The PDK used here is ASAP7 with modified .lib files: the timing, capacitance and power values were changed, while the .lef, .gds and wire RC files are unchanged. All results below are for the modified .lib, and differ from what the original PDK gives.

`src/rtl/xmem_addr_gen.sv`:
```
// ============================================================================
//  Module      : xmem_addr_gen
//  Description : Two-level (nested-loop) address generator for one port of a
//                dual-port data memory. It streams a strided 2-D address
//                pattern with a registered enable, and needs no processor
//                involvement once the pass has started.
//  Revision    : 1.0 - initial release
// ----------------------------------------------------------------------------
//  Ports
//    clk         in   clock
//    rst_n       in   synchronous reset, active low
//    run         in   start pulse; accepted only in IDLE or DONE
//    stall       in   freeze counters and outputs while high
//    start       in   first address
//    iterations  in   outer loop count (number of periods)
//    period      in   inner loop length in cycles
//    duty        in   enabled cycles at the start of each period
//    delay       in   idle cycles between run and the first period
//    incr        in   two's-complement step after each enabled cycle
//    shift       in   two's-complement step at the end of each period
//    addr        out  registered memory address
//    en          out  registered memory port enable
//    busy        out  high in DELAY and RUN
//    done        out  high in DONE until the next accepted run
// ============================================================================
`default_nettype none

module xmem_addr_gen #(
  parameter int DADDR_W  = 11,
  parameter int PERIOD_W = 10
) (
  input  logic                clk,
  input  logic                rst_n,
  input  logic                run,
  input  logic                stall,
  input  logic [DADDR_W-1:0]  start,
  input  logic [DADDR_W-1:0]  iterations,
  input  logic [PERIOD_W-1:0] period,
  input  logic [PERIOD_W-1:0] duty,
  input  logic [PERIOD_W-1:0] delay,
  input  logic [DADDR_W-1:0]  incr,
  input  logic [DADDR_W-1:0]  shift,
  output logic [DADDR_W-1:0]  addr,
  output logic                en,
  output logic                busy,
  output logic                done
);

  localparam logic [PERIOD_W-1:0] c_ONE_P = PERIOD_W'(1);
  localparam logic [DADDR_W-1:0]  c_ONE_A = DADDR_W'(1);

  typedef enum logic [1:0] {
    S_IDLE  = 2'd0,
    S_DELAY = 2'd1,
    S_RUN   = 2'd2,
    S_DONE  = 2'd3
  } state_t;

  state_t r_state;

  // Configuration captured when a run is accepted and held for the pass.
  logic [DADDR_W-1:0]  r_start;
  logic [DADDR_W-1:0]  r_iter;
  logic [PERIOD_W-1:0] r_period;
  logic [PERIOD_W-1:0] r_duty;
  logic [DADDR_W-1:0]  r_incr;
  logic [DADDR_W-1:0]  r_shift;

  // Loop counters. r_pcnt/r_icnt describe the cycle currently on the outputs.
  logic [PERIOD_W-1:0] r_dcnt;
  logic [PERIOD_W-1:0] r_pcnt;
  logic [DADDR_W-1:0]  r_icnt;

  logic                w_last_p;
  logic                w_last_i;
  logic [PERIOD_W-1:0] w_pnext;
  logic [DADDR_W-1:0]  w_step;

  assign w_last_p = (r_pcnt == (r_period - c_ONE_P));
  assign w_last_i = (r_icnt == (r_iter - c_ONE_A));
  assign w_pnext  = r_pcnt + c_ONE_P;
  // Both steps apply when the last cycle of a period is also an enabled one.
  assign w_step   = (en ? r_incr : '0) + (w_last_p ? r_shift : '0);

  always_ff @(posedge clk) begin
    if (!rst_n) begin
      r_state  <= S_IDLE;
      r_start  <= '0;
      r_iter   <= '0;
      r_period <= '0;
      r_duty   <= '0;
      r_incr   <= '0;
      r_shift  <= '0;
      r_dcnt   <= '0;
      r_pcnt   <= '0;
      r_icnt   <= '0;
      addr     <= '0;
      en       <= 1'b0;
      busy     <= 1'b0;
      done     <= 1'b0;
    end else if (!stall) begin
      case (r_state)
        S_IDLE, S_DONE: begin
          if (run) begin
            r_start  <= start;
            r_iter   <= iterations;
            r_period <= period;
            r_duty   <= duty;
            r_incr   <= incr;
            r_shift  <= shift;
            r_dcnt   <= delay;
            r_pcnt   <= '0;
            r_icnt   <= '0;
            en       <= 1'b0;
            if ((iterations == '0) || (period == '0)) begin
              // Empty pass: report completion without ever enabling the port.
              r_state <= S_DONE;
              busy    <= 1'b0;
              done    <= 1'b1;
            end else if (delay != '0) begin
              r_state <= S_DELAY;
              addr    <= start;
              busy    <= 1'b1;
              done    <= 1'b0;
            end else begin
              r_state <= S_RUN;
              addr    <= start;
              en      <= (duty != '0);
              busy    <= 1'b1;
              done    <= 1'b0;
            end
          end
        end

        S_DELAY: begin
          // r_dcnt reaches 1 on the edge that closes the last delay cycle.
          if (r_dcnt == c_ONE_P) begin
            r_state <= S_RUN;
            addr    <= r_start;
            en      <= (r_duty != '0);
          end
          r_dcnt <= r_dcnt - c_ONE_P;
        end

        S_RUN: begin
          if (w_last_p && w_last_i) begin
            // Address holds the last value issued.
            r_state <= S_DONE;
            en      <= 1'b0;
            busy    <= 1'b0;
            done    <= 1'b1;
          end else begin
            addr <= addr + w_step;
            if (w_last_p) begin
              r_pcnt <= '0;
              r_icnt <= r_icnt + c_ONE_A;
              en     <= (r_duty != '0);
            end else begin
              r_pcnt <= w_pnext;
              en     <= (w_pnext < r_duty);
            end
          end
        end

        default: r_state <= S_IDLE;
      endcase
    end
  end

endmodule

`default_nettype wire
```
`config.mk`:
```
export PLATFORM = asap7
export DESIGN_NAME = xmem_addr_gen
export DESIGN_NICKNAME = d
export VERILOG_FILES = /design/src/rtl/xmem_addr_gen.sv
export SDC_FILE = /design/constraint.sdc
export NUM_CORES = 1
export LEC_CHECK = 0
export ABC_CLOCK_PERIOD_IN_PS = 860
export BC_NLDM_LIB_FILES = /design/modified/asap7sc7p5t_AO_RVT_FF_nldm_211120.lib /design/modified/asap7sc7p5t_INVBUF_RVT_FF_nldm_220122.lib /design/modified/asap7sc7p5t_OA_RVT_FF_nldm_211120.lib /design/modified/asap7sc7p5t_SIMPLE_RVT_FF_nldm_211120.lib /design/modified/asap7sc7p5t_SEQ_RVT_FF_nldm_220123.lib
export BUFFER_PORTS_ARGS = -buffer_cell BUFx2_ASAP7_75t_R
export CORE_ASPECT_RATIO = 0.5
export CORE_MARGIN = 1.5
export CORE_UTILIZATION = 40
export CORNER = BC
export DETAILED_ROUTE_END_ITERATION = 10
export GPL_ROUTABILITY_DRIVEN = 1
export GPL_TIMING_DRIVEN = 0
export SKIP_LAST_GASP = 1
export SLEW_MARGIN = 20
export SYNTH_ARGS = -nofsm -noshare
export SYNTH_HDL_FRONTEND = slang
export SYNTH_SLANG_ARGS = --single-unit
```
`constraint.sdc`:
```
# times in ps, capacitances in fF
create_clock -name clk -period 860 [get_ports clk]
set_input_delay 129 -clock clk [delete_from_list [all_inputs] [get_ports clk]]
set_output_delay 129 -clock clk [all_outputs]
set_load 1 [all_outputs]
```
`asap7_excerpts/config.mk`:
```
# Some lines of asap7/config.mk
# The design's config.mk overrides what is set with ?=.
export DONT_USE_CELLS          = *x1p*_ASAP7* *xp*_ASAP7*
export DONT_USE_CELLS          += SDF* ICG*
export IO_PLACER_H             ?= M4
export IO_PLACER_V             ?= M5
export PLACE_DENSITY ?= 0.60
export MIN_ROUTING_LAYER       ?= M2
export MIN_CLK_ROUTING_LAYER   ?= M4
export MAX_ROUTING_LAYER       ?= M7
```
`asap7_excerpts/tech.lef`:
```
# Some lines of asap7/lef/asap7_tech_1x_201209.lef
LAYER M2
  TYPE ROUTING ;
  DIRECTION HORIZONTAL ;
  WIDTH 0.018 ;
  PITCH 0.045 0.036 ;
END M2
LAYER M3
  TYPE ROUTING ;
  DIRECTION VERTICAL ;
  PITCH 0.036 ;
  WIDTH 0.018 ;
END M3
LAYER M4
  TYPE ROUTING ;
  DIRECTION HORIZONTAL ;
  PITCH 0.048 ;
  WIDTH 0.024 ;
END M4
LAYER M5
  TYPE ROUTING ;
  DIRECTION VERTICAL ;
  PITCH 0.048 ;
  WIDTH 0.024 ;
END M5
LAYER M6
  TYPE ROUTING ;
  DIRECTION HORIZONTAL ;
  PITCH 0.064 ;
  WIDTH 0.032 ;
END M6
LAYER M7
  TYPE ROUTING ;
  DIRECTION VERTICAL ;
  PITCH 0.064 ;
  WIDTH 0.032 ;
  TYPE ROUTING ;
  DIRECTION VERTICAL ;
END M7
# Some lines of asap7/lef/asap7sc7p5t_28_R_1x_220121a.lef
SITE asap7sc7p5t
  CLASS CORE ;
  SIZE 0.054 BY 0.270 ;
END asap7sc7p5t
```
`asap7_excerpts/setRC.tcl`:
```
# Some lines of asap7/setRC.tcl
# Resistance in kohm and capacitance in fF, per um of wire. Final timing uses extracted values instead.
set_layer_rc -layer M2 -resistance 4.62311E-02 -capacitance 1.84542E-01
set_layer_rc -layer M3 -resistance 3.63251E-02 -capacitance 1.53955E-01
set_layer_rc -layer M4 -resistance 2.03083E-02 -capacitance 1.89434E-01
set_layer_rc -layer M5 -resistance 1.93005E-02 -capacitance 1.71593E-01
set_layer_rc -layer M6 -resistance 1.18619E-02 -capacitance 1.76146E-01
set_layer_rc -layer M7 -resistance 1.25311E-02 -capacitance 1.47030E-01
set_wire_rc -signal -resistance 3.23151E-02 -capacitance 1.73323E-01
set_wire_rc -clock -resistance 5.13971E-02 -capacitance 1.44549E-01
```
`asap7_excerpts/modified/cells.lib`:
```
/* modified .lib (not the original values) */
/* Excerpt of the modified library that the flow read. It holds, for a selection of cell families,
   the type with the most instances after synthesis of run 1. Some cells of the worst setup path
   after layout of run 1 are included. Delay tables are given for some arcs of that path, cut to the
   rows and columns near its slews and loads. Where several tables fit an arc's edges, the slowest
   sets its delay; tables that set no delay on this path are left out. The other tables are samples,
   cut to their first index points. Units and nominal conditions, the same in each file, are given
   once. Everything else is left out. */
/* /design/modified/asap7sc7p5t_AO_RVT_FF_nldm_211120.lib (modified) */
library (asap7sc7p5t_AO_RVT_FF_nldm_211120) {
  delay_model : table_lookup;
  capacitive_load_unit (1,ff);
  leakage_power_unit : "1pW";
  time_unit : "1ps";
  voltage_unit : "1V";
  nom_voltage : 0.77;
  lu_table_template (delay_template_7x7_x1) {
    variable_1 : input_net_transition;
    variable_2 : total_output_net_capacitance;
  }
  cell (AO21x1_ASAP7_75t_R) {
    area : 0.08748;
    leakage_power () {
      value : 74.6337;
    }
    pin (Y) {
      direction : output;
      function : "(A1 * A2) + (B)";
      timing () {
        related_pin : "A1";
        timing_sense : positive_unate;
        timing_type : combinational;
        cell_fall (delay_template_7x7_x1) {
          index_1 ("20, 40");
          index_2 ("1.44, 2.88");
          values ( \
            "15.4116, 18.2199", \
            "18.5625, 21.4513" \
          );
        }
      }
    }
    pin (A1) {
      direction : input;
      capacitance : 0.868011;
    }
    pin (A2) {
      direction : input;
      capacitance : 0.887842;
    }
    pin (B) {
      direction : input;
      capacitance : 0.888248;
    }
  }
}
/* /design/modified/asap7sc7p5t_INVBUF_RVT_FF_nldm_220122.lib (modified) */
library (asap7sc7p5t_INVBUF_RVT_FF_nldm_211120) {
  lu_table_template (delay_template_7x7_x1) {
    variable_1 : input_net_transition;
    variable_2 : total_output_net_capacitance;
  }
  cell (BUFx2_ASAP7_75t_R) {
    area : 0.0729;
    leakage_power () {
      value : 93.0671;
    }
    pin (Y) {
      direction : output;
      function : "A";
    }
    pin (A) {
      direction : input;
      capacitance : 0.646287;
    }
  }
  cell (BUFx6f_ASAP7_75t_R) {
    area : 0.1458;
    pin (Y) {
      direction : output;
      function : "A";
      timing () {
        related_pin : "A";
        timing_sense : positive_unate;
        timing_type : combinational;
        cell_rise (delay_template_7x7_x1) {
          index_1 ("5, 10, 20");
          index_2 ("2.88, 5.76, 11.52");
          values ( \
            "8.4965, 9.78751, 12.02", \
            "9.69395, 10.9784, 13.1915", \
            "11.6207, 12.9201, 15.1428" \
          );
        }
      }
    }
    pin (A) {
      direction : input;
      capacitance : 1.49314;
    }
  }
  cell (INVx1_ASAP7_75t_R) {
    area : 0.04374;
    leakage_power () {
      value : 47.9458;
    }
    pin (Y) {
      direction : output;
      function : "!A";
      timing () {
        related_pin : "A";
        timing_sense : negative_unate;
        timing_type : combinational;
        cell_fall (delay_template_7x7_x1) {
          index_1 ("20, 40, 80");
          index_2 ("0.72, 1.44, 2.88");
          values ( \
            "6.32519, 8.63617, 12.2051", \
            "7.94837, 11.0642, 15.8902", \
            "9.86519, 14.0462, 20.4179" \
          );
        }
      }
    }
    pin (A) {
      direction : input;
      capacitance : 0.875156;
    }
  }
}
/* /design/modified/asap7sc7p5t_OA_RVT_FF_nldm_211120.lib (modified) */
library (asap7sc7p5t_OA_RVT_FF_nldm_211120) {
  lu_table_template (delay_template_7x7_x1) {
    variable_1 : input_net_transition;
    variable_2 : total_output_net_capacitance;
  }
  power_lut_template (power_template_7x7_x1) {
    variable_1 : input_transition_time;
    variable_2 : total_output_net_capacitance;
  }
  cell (OA211x2_ASAP7_75t_R) {
    area : 0.11664;
    leakage_power () {
      value : 149.423;
    }
    pin (Y) {
      direction : output;
      function : "(A1 * B * C) + (A2 * B * C)";
      internal_power () {
        related_pin : "C";
        when : "(!A1 * A2 * B)";
        rise_power (power_template_7x7_x1) {
          index_1 ("5, 10, 20");
          index_2 ("1.44, 2.88");
          values ( \
            "0.137866, 0.141471", \
            "0.136588, 0.14007", \
            "0.135001, 0.137943" \
          );
        }
      }
    }
    pin (A1) {
      direction : input;
      capacitance : 0.708927;
    }
    pin (A2) {
      direction : input;
      capacitance : 0.747249;
    }
    pin (B) {
      direction : input;
      capacitance : 0.572492;
    }
    pin (C) {
      direction : input;
      capacitance : 0.585912;
    }
  }
  cell (OAI22x1_ASAP7_75t_R) {
    area : 0.1458;
    pin (Y) {
      direction : output;
      function : "(!A1 * !A2) + (!B1 * !B2)";
      timing () {
        related_pin : "A2";
        timing_sense : negative_unate;
        timing_type : combinational;
        when : "(!A1 * B1 * !B2)";
        cell_fall (delay_template_7x7_x1) {
          index_1 ("20, 40");
          index_2 ("2.88, 5.76, 11.52");
          values ( \
            "17.8741, 24.5735, 37.4499", \
            "22.6355, 30.9286, 44.466" \
          );
        }
      }
    }
    pin (A1) {
      direction : input;
      capacitance : 1.56891;
    }
    pin (A2) {
      direction : input;
      capacitance : 1.7491;
    }
    pin (B1) {
      direction : input;
      capacitance : 1.44675;
    }
    pin (B2) {
      direction : input;
      capacitance : 1.63653;
    }
  }
}
/* /design/modified/asap7sc7p5t_SIMPLE_RVT_FF_nldm_211120.lib (modified) */
library (asap7sc7p5t_SIMPLE_RVT_FF_nldm_250407) {
  lu_table_template (delay_template_7x7) {
    variable_1 : input_net_transition;
    variable_2 : total_output_net_capacitance;
  }
  power_lut_template (power_template_7x7) {
    variable_1 : input_transition_time;
    variable_2 : total_output_net_capacitance;
  }
  cell (AND2x2_ASAP7_75t_R) {
    area : 0.08748;
    cell_leakage_power : 128.859;
    leakage_power () {
      value : 128.859;
    }
    pin (Y) {
      direction : output;
      function : "(A * B)";
    }
    pin (A) {
      direction : input;
      capacitance : 0.599459;
    }
    pin (B) {
      direction : input;
      capacitance : 0.611632;
    }
  }
  cell (AND3x2_ASAP7_75t_R) {
    area : 0.10206;
    pin (Y) {
      direction : output;
      function : "(A * B * C)";
      timing () {
        related_pin : "C";
        timing_sense : positive_unate;
        timing_type : combinational;
        cell_rise (delay_template_7x7) {
          index_1 ("20, 40, 80");
          index_2 ("1.44, 2.88");
          values ( \
            "26.2592, 29.6274", \
            "28.5734, 32.0067", \
            "32.1603, 35.6875" \
          );
        }
      }
    }
    pin (A) {
      direction : input;
      capacitance : 0.693374;
    }
    pin (B) {
      direction : input;
      capacitance : 0.649075;
    }
    pin (C) {
      direction : input;
      capacitance : 0.684249;
    }
  }
  cell (FAx1_ASAP7_75t_R) {
    area : 0.20412;
    cell_leakage_power : 133.796;
    leakage_power () {
      value : 133.796;
    }
    pin (CON) {
      direction : output;
      function : "(!A * !B) + (!A * !CI) + (!B * !CI)";
      timing () {
        related_pin : "B";
        timing_sense : negative_unate;
        timing_type : combinational;
        when : "(!A * CI)";
        cell_rise (delay_template_7x7) {
          index_1 ("80, 160");
          index_2 ("0.72, 1.44");
          values ( \
            "39.6176, 47.027", \
            "52.4407, 61.9631" \
          );
        }
      }
    }
    pin (SN) {
      direction : output;
      function : "(A * B * !CI) + (A * !B * CI) + (!A * B * CI) + (!A * !B * !CI)";
    }
    pin (A) {
      direction : input;
      capacitance : 2.3702;
    }
    pin (B) {
      direction : input;
      capacitance : 2.6007;
    }
    pin (CI) {
      direction : input;
      capacitance : 1.9155;
    }
  }
  cell (NAND2x1_ASAP7_75t_R) {
    area : 0.08748;
    cell_leakage_power : 70.1019;
    leakage_power () {
      value : 70.1019;
    }
    pin (Y) {
      direction : output;
      function : "(!A) + (!B)";
      timing () {
        related_pin : "A";
        timing_sense : negative_unate;
        timing_type : combinational;
        cell_rise (delay_template_7x7) {
          index_1 ("5, 10, 20");
          index_2 ("0.72, 1.44, 2.88");
          values ( \
            "8.14269, 10.2451, 14.3318", \
            "9.86368, 11.9786, 16.0931", \
            "12.909, 15.4254, 19.7022" \
          );
        }
      }
      internal_power () {
        related_pin : "B";
        rise_power (power_template_7x7) {
          index_1 ("5, 10");
          index_2 ("0.72, 1.44");
          values ( \
            "0.139856, 0.152907", \
            "0.127557, 0.13888" \
          );
        }
      }
    }
    pin (A) {
      direction : input;
      capacitance : 1.42425;
    }
    pin (B) {
      direction : input;
      capacitance : 1.42633;
    }
  }
  cell (NOR2x1_ASAP7_75t_R) {
    area : 0.08748;
    cell_leakage_power : 65.5982;
    leakage_power () {
      value : 65.5982;
    }
    pin (Y) {
      direction : output;
      function : "(!A * !B)";
      timing () {
        related_pin : "A";
        timing_sense : negative_unate;
        timing_type : combinational;
        cell_rise (delay_template_7x7) {
          index_1 ("5, 10, 20");
          index_2 ("0.72, 1.44, 2.88");
          values ( \
            "7.00172, 8.95111, 12.7639", \
            "8.25938, 10.271, 14.1028", \
            "9.87965, 12.278, 16.5358" \
          );
        }
      }
    }
    pin (A) {
      direction : input;
      capacitance : 1.32912;
    }
    pin (B) {
      direction : input;
      capacitance : 1.34711;
    }
  }
  cell (OR2x2_ASAP7_75t_R) {
    area : 0.08748;
    pin (Y) {
      direction : output;
      function : "(A) + (B)";
      timing () {
        related_pin : "B";
        timing_sense : positive_unate;
        timing_type : combinational;
        cell_fall (delay_template_7x7) {
          index_1 ("20, 40, 80");
          index_2 ("1.44, 2.88, 5.76");
          values ( \
            "20.33, 22.7191, 26.746", \
            "24.8487, 27.3249, 31.4257", \
            "31.0867, 33.6874, 37.8888" \
          );
        }
      }
    }
    pin (A) {
      direction : input;
      capacitance : 0.729131;
    }
    pin (B) {
      direction : input;
      capacitance : 0.726493;
    }
  }
  cell (OR3x1_ASAP7_75t_R) {
    area : 0.08748;
    cell_leakage_power : 70.6225;
    leakage_power () {
      value : 70.6225;
    }
    pin (Y) {
      direction : output;
      function : "(A) + (B) + (C)";
    }
    pin (A) {
      direction : input;
      capacitance : 0.830193;
    }
    pin (B) {
      direction : input;
      capacitance : 0.778747;
    }
    pin (C) {
      direction : input;
      capacitance : 0.82076;
    }
  }
  cell (XNOR2x2_ASAP7_75t_R) {
    area : 0.16038;
    cell_leakage_power : 180.607;
    leakage_power () {
      value : 180.607;
    }
    pin (Y) {
      direction : output;
      function : "(A * B) + (!A * !B)";
    }
    pin (A) {
      direction : input;
      capacitance : 1.11471;
    }
    pin (B) {
      direction : input;
      capacitance : 1.04477;
    }
  }
  cell (XOR2x1_ASAP7_75t_R) {
    area : 0.17496;
    pin (Y) {
      direction : output;
      function : "(A * !B) + (!A * B)";
      timing () {
        related_pin : "B";
        timing_sense : positive_unate;
        timing_type : combinational;
        when : "!A";
        cell_rise (delay_template_7x7) {
          index_1 ("10, 20");
          index_2 ("2.88, 5.76");
          values ( \
            "22.6496, 30.6765", \
            "24.9554, 33.0931" \
          );
        }
      }
    }
    pin (A) {
      direction : input;
      capacitance : 1.75146;
    }
    pin (B) {
      direction : input;
      capacitance : 1.74783;
    }
  }
}
/* /design/modified/asap7sc7p5t_SEQ_RVT_FF_nldm_220123.lib (modified) */
library (asap7sc7p5t_SEQ_RVT_FF_nldm_220123) {
  lu_table_template (delay_template_7x7) {
    variable_1 : input_net_transition;
    variable_2 : total_output_net_capacitance;
  }
  power_lut_template (passive_power_template_7x1) {
    variable_1 : input_transition_time;
  }
  cell (DFFHQNx1_ASAP7_75t_R) {
    area : 0.2916;
    leakage_power () {
      value : 119.051;
    }
    pin (QN) {
      direction : output;
      function : "IQN";
      timing () {
        related_pin : "CLK";
        timing_sense : non_unate;
        timing_type : rising_edge;
        cell_rise (delay_template_7x7) {
          index_1 ("5, 10, 20");
          index_2 ("1.44, 2.88, 5.76");
          values ( \
            "29.669, 34.0263, 41.3196", \
            "30.8954, 35.2578, 42.5674", \
            "32.98, 37.3366, 44.631" \
          );
        }
      }
    }
    pin (CLK) {
      direction : input;
      capacitance : 0.668173;
      internal_power () {
        when : "(!D * !QN)";
        fall_power (passive_power_template_7x1) {
          index_1 ("5, 10, 20");
          values ( \
            "0.510957, 0.506832, 0.503161" \
          );
        }
      }
    }
    pin (D) {
      direction : input;
      capacitance : 0.795328;
    }
    ff (IQN,IQNN) {
      clocked_on : "CLK";
      next_state : "!D";
    }
  }
}
```
(results with the modified .lib)
The excerpt's cells in the synthesized netlist of run 1 --
Instances and area:
- DFFHQNx1 | number 111, area of all instances 32.368 sq um
- OA211x2 | number 94, area of all instances 10.964 sq um
- NAND2x1 | number 80, area of all instances 6.998 sq um
- INVx1 | number 60, area of all instances 2.624 sq um
- AO21x1 | number 59, area of all instances 5.161 sq um
- BUFx2 | number 55, area of all instances 4.010 sq um
- AND2x2 | number 37, area of all instances 3.237 sq um
- NOR2x1 | number 31, area of all instances 2.712 sq um
- XNOR2x2 | number 30, area of all instances 4.811 sq um
- OR3x1 | number 30, area of all instances 2.624 sq um
- OR2x2 | number 26, area of all instances 2.274 sq um
- FAx1 | number 11, area of all instances 2.245 sq um
- OAI22x1 | number 4, area of all instances 0.583 sq um
- BUFx6f | number 3, area of all instances 0.437 sq um
- XOR2x1 | number 1, area of all instances 0.175 sq um
- AND3x2 | number 1, area of all instances 0.102 sq um
- other types (30) | number 229, area of all instances 27.935 sq um
- total | number 862, area of all instances 109.263 sq um

Worst setup path after layout of run 1, arc by arc --
Extracted parasitics: loads include the wires, and delays are computed at the effective capacitance, not at the whole load.
Launch: kind flip-flop to flip-flop, launch clock arrival 35.1 ps
Arc by arc:
- DFFHQNx1 | pins CLK->QN, edges rise->rise, input wire delay 0.0 ps, slew at the input 13.8 ps, fanout 1, load 1.56 fF, cell delay 32.0 ps
- BUFx6f | pins A->Y, edges rise->rise, input wire delay 0.1 ps, slew at the input 14.4 ps, fanout 7, load 8.57 fF, cell delay 12.3 ps
- AND5x2 | pins D->Y, edges rise->rise, input wire delay 1.2 ps, slew at the input 10.5 ps, fanout 4, load 5.54 fF, cell delay 41.6 ps
- AND3x2 | pins C->Y, edges rise->rise, input wire delay 0.9 ps, slew at the input 28.8 ps, fanout 2, load 2.82 fF, cell delay 30.4 ps
- XOR2x1 | pins B->Y, edges rise->rise, input wire delay 0.3 ps, slew at the input 17.2 ps, fanout 3, load 4.30 fF, cell delay 28.0 ps
- OAI22x1 | pins A2->Y, edges rise->fall, input wire delay 0.8 ps, slew at the input 38.7 ps, fanout 5, load 4.72 fF, cell delay 27.4 ps
- OR3x1 | pins A->Y, edges fall->fall, input wire delay 0.2 ps, slew at the input 38.8 ps, fanout 2, load 1.48 fF, cell delay 28.4 ps
- BUFx2 | pins A->Y, edges fall->fall, input wire delay 0.0 ps, slew at the input 12.8 ps, fanout 10, load 10.66 fF, cell delay 19.5 ps
- BUFx2 | pins A->Y, edges fall->fall, input wire delay 2.7 ps, slew at the input 26.1 ps, fanout 10, load 12.15 fF, cell delay 22.8 ps
- OR2x2 | pins B->Y, edges fall->fall, input wire delay 5.2 ps, slew at the input 32.1 ps, fanout 1, load 2.01 fF, cell delay 24.0 ps
- FAx1 | pins CI->SN, edges fall->fall, input wire delay 0.1 ps, slew at the input 9.9 ps, fanout 3, load 5.52 fF, cell delay 108.0 ps
- FAx1 | pins B->CON, edges fall->rise, input wire delay 0.6 ps, slew at the input 139.0 ps, fanout 1, load 1.08 fF, cell delay 53.5 ps
- INVx1 | pins A->Y, edges rise->fall, input wire delay 0.1 ps, slew at the input 65.7 ps, fanout 2, load 2.13 fF, cell delay 15.7 ps
- AO21x1 | pins A1->Y, edges fall->fall, input wire delay 0.1 ps, slew at the input 20.9 ps, fanout 2, load 2.17 fF, cell delay 16.9 ps
- AO221x1 | pins B2->Y, edges fall->fall, input wire delay 0.3 ps, slew at the input 11.0 ps, fanout 2, load 1.67 fF, cell delay 17.9 ps
- AO22x1 | pins B1->Y, edges fall->fall, input wire delay 0.3 ps, slew at the input 10.2 ps, fanout 1, load 0.92 fF, cell delay 14.8 ps
- AO22x1 | pins B1->Y, edges fall->fall, input wire delay 0.1 ps, slew at the input 7.8 ps, fanout 1, load 1.30 fF, cell delay 15.2 ps
- XNOR2x2 | pins A->Y, edges fall->rise, input wire delay 0.1 ps, slew at the input 9.4 ps, fanout 1, load 1.03 fF, cell delay 23.4 ps
- OA21x2 | pins A2->Y, edges rise->rise, input wire delay 0.1 ps, slew at the input 8.4 ps, fanout 1, load 0.77 fF, cell delay 16.9 ps
- OA211x2 | pins A2->Y, edges rise->rise, input wire delay 0.0 ps, slew at the input 8.3 ps, fanout 1, load 0.87 fF, cell delay 21.0 ps
At the end point: arrival time 618.0 ps, data required time 888.1 ps, path slack 270.0 ps

(results with the modified .lib)
==> summary.md, run 1 <==
| Metric | Value |
|---|---|
| XOR/XNOR Fraction of Synth Area | `7.06%` |
| Clock root buffer | `BUFx8` |
| Die width | `roughly 26 µm` |
| Routed WL per cell | `about 2.7 µm` |
| Final worst slack | `approximately 270 ps` |
| CP peak stage delay | `around 110 ps` |
| FF-to-FF setup slack | `270 ps` |
| GRT Total Usage | `8.81%` |
| M3 WL | `about 1300 µm` |
| Share of cells above drive strength 1 | `~44%` |
| Register bit total from synthesis | `between 100 and 150` |
| Clk slew on worst S/H paths | `16 ps` |
| Die Y | `about 15 µm` |
| N_diodes | `0` |
| Final setup vio count | `0` |
| Cell Rows | `between 40 and 50` |
| Mapped Avg Cell Area | `approximately 0.13 µm²` |
| Sw Share | `between 40% and 50%` |
| Distinct cells, synth | `46` |
| DP Worst Slack | `273 ps` |
| Startpoint types | `flip-flop` |
| P_leak | `between 80 and 90 nW` |
| Top cells by area, synth | `DFFHQNx1, OA211x2, NAND2x1` |
| Flop pwr share | `36.5%` |
| Maximum vdd ir drop | `1.53 mV` |
| PD cells | `roughly 4000 nW/µm²` |
| Worst-Skew Late Latency | `~35 ps` |
| M4 wire length | `220 µm` |
| 1st-pass router iterations | `4` |
| Final worst-path cycle share | `around two thirds` |
| WP buf/inv | `4` |
| First-pass GRT wire length | `4280 µm` |
| H-tree Lvls | `3` |
| Slew margin rel. | `between 40% and 50%` |
| Vias in the first global route | `roughly 8000` |
| Synth Flop Type | `DFFHQNx1` |
| Die footprint | `387 µm²` |
| Via count | `8787` |
| CTS Buf Count | `9` |
| Cell count after synthesis | `about 860` |
| Final WL | `approximately 2900 µm` |
| Gr ovfl total | `0` |
| Critical Path AT | `about 620 ps` |
| Clk pwr share | `between 20% and 30%` |
| Synthesis-to-finish area growth | `10.3%` |
| Slew Limit Fails | `0` |
| Starting Density | `roughly two fifths` |
| CTS resizes | `0` |
| Post-route insts no fill | `1053` |
| Net count after synthesis | `around 950` |
| Crit Path Class | `reg -> reg` |
| Main combinational cell family by area after synthesis | `compound AO/OA/AOI/OAI gates` |
| Post-layout min period | `590 ps` |
| Post-CTS setup buffer count | `0` |
| Routed M2 length | `about 1200 µm` |
| Fillcell total | `1380` |
| Max Fclk | `1.69 GHz` |
| Pint | `between 0.2 and 0.3 mW` |
| Sink Count | `111` |
| Reg area | `32.4 µm²` |
| CP Capture Type | `flip-flop` |
| Worst hold path type | `reg -> reg` |
| Post-Route Setup TNS | `0 ps` |
| Hold_buf cts | `0` |
| CTS max path bufs | `2` |
| Inst Count DP | `1037` |
| RSZ-0062 raised after global routing | `false` |
| Number of DRC markers in iteration 0 | `about 250` |
| Post-Route Skew | `between 3 and 4 ps` |
| Commonest non-fill, non-tap cells in the layout | `BUFx2, DFFHQNx1, OA211x2` |
| Largest net degree at the start of global routing | `18` |
| Max Fanout on Critical Path | `10` |
| Share of the yosys chip area belonging to registers | `~30%` |
| Final core utilization | `about 46%` |
| Sw Pwr | `roughly 0.23 mW` |
| Dpl hpwl | `approximately 2200 µm` |
| Final Hold Violating Endpoints | `0` |
| Post-synthesis compound-gate area fraction | `28.6%` |
| Top-area cell type share of the netlist area | `29.6%` |
| CTS tree | `done` |
| Port Buffer Count | `91` |
| Simple-gate share of the synthesized area | `25.4%` |
| Ys async rst share | `0%` |
| CP Cell Sequence | `BUFx6f > AND5x2 > AND3x2 > XOR2x1 > OAI22x1 > OR3x1 > BUFx2 > BUFx2 > OR2x2 > FAx1 > FAx1 > INVx1 > AO21x1 > AO221x1 > AO22x1 > AO22x1 > XNOR2x2 > OA21x2 > OA211x2` |
| Vias/cell | `about 8.3` |
| Worst EP required | `~900 ps` |
| Antenna Nets Post-Route | `0` |
| Most common cell after layout, fill and taps aside | `BUFx2` |
| Crit path max-delay cell type | `FAx1` |
| DRC errors left | `0` |
| Io pins | `92` |
| Gpl congestion | `between 0.5 and 0.6` |
| Cell family with most CP delay | `adder cells` |
| Adder-cell share of the synthesized area | `under 10%` |
| YS warnings | `1` |
| Mapped Area | `109 µm²` |
| Leading area contributor after synthesis | `DFFHQNx1` |
| Final #Nets | `1053` |
| Core footprint | `about 260 µm²` |
| Status | `finished clean` |
| Multi-input logic area | `between 60 and 70 µm²` |
| Max-Cap Viols | `0` |
| Worst-Margin Slew | `~160 ps` |
| Logic gate share of total power | `between 30% and 40%` |
cells in the mapped netlist (11+ instances only):
cell,number
XNOR2x2,30
BUFx2,55
XOR2x2,17
NOR2x1,31
NAND2x1,80
OA211x2,94
AND2x2,37
OR3x1,30
OA21x2,30
OAI21x1,12
AOI21x1,19
DFFHQNx1,111
OR2x2,26
OR4x1,18
AND4x1,19
AO21x1,59
AND3x1,31
FAx1,11
INVx1,60
metal layers:
layer  global-route usage, %  vias to the layer above  share of wire (%)
M1                         -                     3281                  -
M7                         0                        -                  0
M3                      16.7                      500                 45
M6                         0                        0                  0
M2                      21.3                     4901                 43
M4                      2.32                      105                7.7
M5                      2.37                        0                3.9
cells by family after synthesis:
logic type               Yosys count
adder cells (fa/ha/maj)           15
buffers and inverters            122
flip-flops                       111
XOR/XNOR                          48
AND/OR/NAND/NOR                  297
AO/OA/AOI/OAI                    269
power groups by stage:
stage	sequential, mW	combinational (mW)	clock [mW]
final	0.177	0.191	0.116
after global routing	0.178	0.200	0.123
after CTS	0.177	0.190	0.118
after global placement	0.181	0.188	0
after detailed placement	0.181	0.190	0
after floorplan	0.179	0.160	0
worst min-delay path, stage by stage, from the launching register on:
cell,delay (ps)
DFFHQNx1,29
INVx1,8
AOI22x1,7
AOI221x1,8
cell type report:
type	instances	area share, %
clock inverter	5	0.339
inverter	60	2.18
sequential	111	26.9
clock buffer	11	1.48
multi-input combinational	629	57.6
buffer	62	3.98
tap	84	2.03
timing repair buffer	91	5.50
state kept, by name, summed over array words and instances, names as in the netlist:
register and cells:
addr 11, r_icnt 11, r_incr 11, r_iter 11, r_shift 11, r_start 11, r_dcnt 10, r_duty 10
r_pcnt 10, r_period 10, r_state 2, busy 1, done 1, en 1
per-stage QoR:
stage / power, mW / area [µm²] / hold WS, ps
after floorplan: 0.338 / 109 / 40.3
after global placement: 0.369 / 118 / 41.8
after detailed placement: 0.370 / 118 / 42.1
after CTS: 0.485 / 121 / 40.6
after global routing: 0.500 / 121 / 41.7
final: 0.484 / 121 / 39.0
worst paths after layout:
path                     from  endpoint  cells after the start
setup / recovery  r_period[3]   addr[9]                     19
hold / removal     r_start[8]   addr[8]                      3
setup reg to reg  r_period[3]   addr[9]                     19
hold reg to reg    r_start[8]   addr[8]                      3
No activity file was read; power rests on OpenSTA's default activity.
==> run 2, diff against run 1 <==
- ABC_CLOCK_PERIOD_IN_PS: 860 -> 550
- clock period: 860 -> 550 ps (I/O delays scaled with it)
(results with the modified .lib)
==> summary.md, run 2 (same netlist as run 1, synthesis figures left out) <==
| Metric | Value |
|---|---|
| N_diodes | `0` |
| Final WL | `2850 µm` |
| Dpl hpwl | `about 2200 µm` |
| CTS Buf Count | `9` |
| Number of DRC markers in iteration 0 | `about 220` |
| Final setup vio count | `0` |
| Startpoint types | `flip-flop` |
| CP Capture Type | `flip-flop` |
| CTS tree | `done` |
| Port Buffer Count | `between 90 and 100` |
| Worst hold path type | `reg -> reg` |
| CTS max path bufs | `2` |
| Final worst-path cycle share | `~97%` |
| Core footprint | `about 260 µm²` |
| Post-route insts no fill | `between 1000 and 1500` |
| Worst-Margin Slew | `~100 ps` |
| Inst Count DP | `1037` |
| Most common cell after layout, fill and taps aside | `BUFx2` |
| CTS resizes | `0` |
| Vias in the first global route | `about 8000` |
| Status | `finished clean` |
| Post-Route Skew | `around 3.5 ps` |
| Starting Density | `41.3%` |
| Die width | `between 20 and 30 µm` |
| Slew Limit Fails | `0` |
| GRT Total Usage | `between 8 and 9%` |
| Crit Path Class | `reg -> reg` |
| H-tree Lvls | `3` |
| Post-layout instance area | `between 100 and 150 µm²` |
| Hold Slack | `38.4 ps` |
| Gpl congestion | `between 0.5 and 0.6` |
| Die footprint | `slightly below 400 µm²` |
| Worst EP required | `between 500 and 600 ps` |
| Final #Nets | `~1100` |
| Final worst slack | `roughly 18 ps` |
| Via count | `8850` |
| CP peak stage delay | `~69 ps` |
| Clock root buffer | `BUFx8` |
| Critical Path AT | `560 ps` |
| Cell Rows | `42` |
| Final core utilization | `45.8%` |
| Power, Total | `about 0.76 mW` |
| Commonest non-fill, non-tap cells in the layout | `BUFx2, DFFHQNx1, OA211x2` |
| DRC errors left | `0` |
| Crit path max-delay cell type | `FAx1` |
| Max-Cap Viols | `0` |
| Hold_buf cts | `0` |
| Io pins | `between 90 and 100` |
| Vias/cell | `between 8 and 9` |
| P_leak | `approximately 85 nW` |
| Post-layout min period | `~530 ps` |
| Synthesis-to-finish area growth | `11.0%` |
| Post-Route Setup TNS | `0 ps` |
| Clk slew on worst S/H paths | `approximately 16 ps` |
| Die Y | `between 10 and 15 µm` |
| Gr ovfl total | `0` |
| CP Cell Sequence | `BUFx6f > AND5x2 > AND3x2 > XOR2x1 > OAI22x1 > OR3x1 > BUFx2 > BUFx2 > OR2x2 > FAx1 > AND2x2 > AO31x2 > AO21x1 > OA211x2 > OR3x1 > XNOR2x2 > OA211x2 > AOI221x1` |
| Routed WL per cell | `2.69 µm` |
| Max Fclk | `about 1.9 GHz` |
| First-pass GRT wire length | `4290 µm` |
| Final Hold Violating Endpoints | `0` |
| Max Fanout on Critical Path | `10` |
| Antenna Nets Post-Route | `0` |
| 1st-pass router iterations | `4` |
| Maximum vdd ir drop | `roughly 2.4 mV` |
| Dpl cell area | `approximately 120 µm²` |
| RSZ-0062 raised after global routing | `false` |
| Slew margin rel. | `67.5%` |
| Worst-Skew Late Latency | `36 ps` |
| Sink Count | `111` |
| DP Worst Slack | `-36.7 ps` |
| PD cells | `approximately 6300 nW/µm²` |
| Largest net degree at the start of global routing | `18` |
| Share of cells above drive strength 1 | `between 40% and 50%` |
## run 2: changes by cell type in the layout (fill, tap and decap cells not counted), sizes merged
cell / change
BUF: +8
## run 2: power breakdown
group          internal (mW)  total (mW)  switching [mW]
clock                 0.0463       0.181           0.135
sequential             0.243       0.276          0.0326
combinational          0.108       0.302           0.194
total                  0.398       0.759           0.361
## run 2: worst max-delay path, delay by kind of cell (launching register included)
family / cells / cell delay (ps)
xor gates and xnor gates: 2 / 50
DFF: 1 / 32
AOI/OAI and AO/OA: 6 / 124
and+or+nand+nor: 6 / 181
buffers and inverters: 3 / 55
adders and majority gates: 1 / 69
## run 2: final cells by class
| cell class | count | area, µm² |
|---|---|---|
| Buffer | 62 | 4.80 |
| Fill cell | 1390 | 143 |
| Timing Repair Buffer | 99 | 7.33 |
| Inverter | 60 | 2.62 |
| Multi-Input combinational cell | 629 | 69.5 |
| Clock buffer | 11 | 1.78 |
| Tap cell | 84 | 2.45 |
| Sequential cell | 111 | 32.4 |
| Clock inverter | 5 | 0.408 |
## run 2: repair_timing
action / in CTS / in global routing
setup buffers: 5 / 3
pin swaps: 3 / 2
setup endpoints to repair: 3 / 3
gates cloned: 0 / 0
## run 2: per-layer routing
| metal | track usage, % | routed length, µm | up-vias |
|---|---|---|---|
| M6 | 0 | 0 | 0 |
| M1 | - | - | 3297 |
| M5 | 2.37 | 108 | 0 |
| M4 | 2.32 | 230 | 93 |
| M2 | 21.4 | 1210 | 4943 |
| M7 | 0 | 0 | - |
| M3 | 16.8 | 1300 | 517 |
## run 2: final timing paths
kind / start / to / slack (ps) / cells past startpoint
worst max-delay path: r_period[3] / addr[8] / 18 / 18
worst min-delay path: r_start[8] / addr[8] / 38 / 3
worst max register to register: r_period[3] / addr[8] / 18 / 18
worst min register to register: r_start[8] / addr[8] / 38 / 3
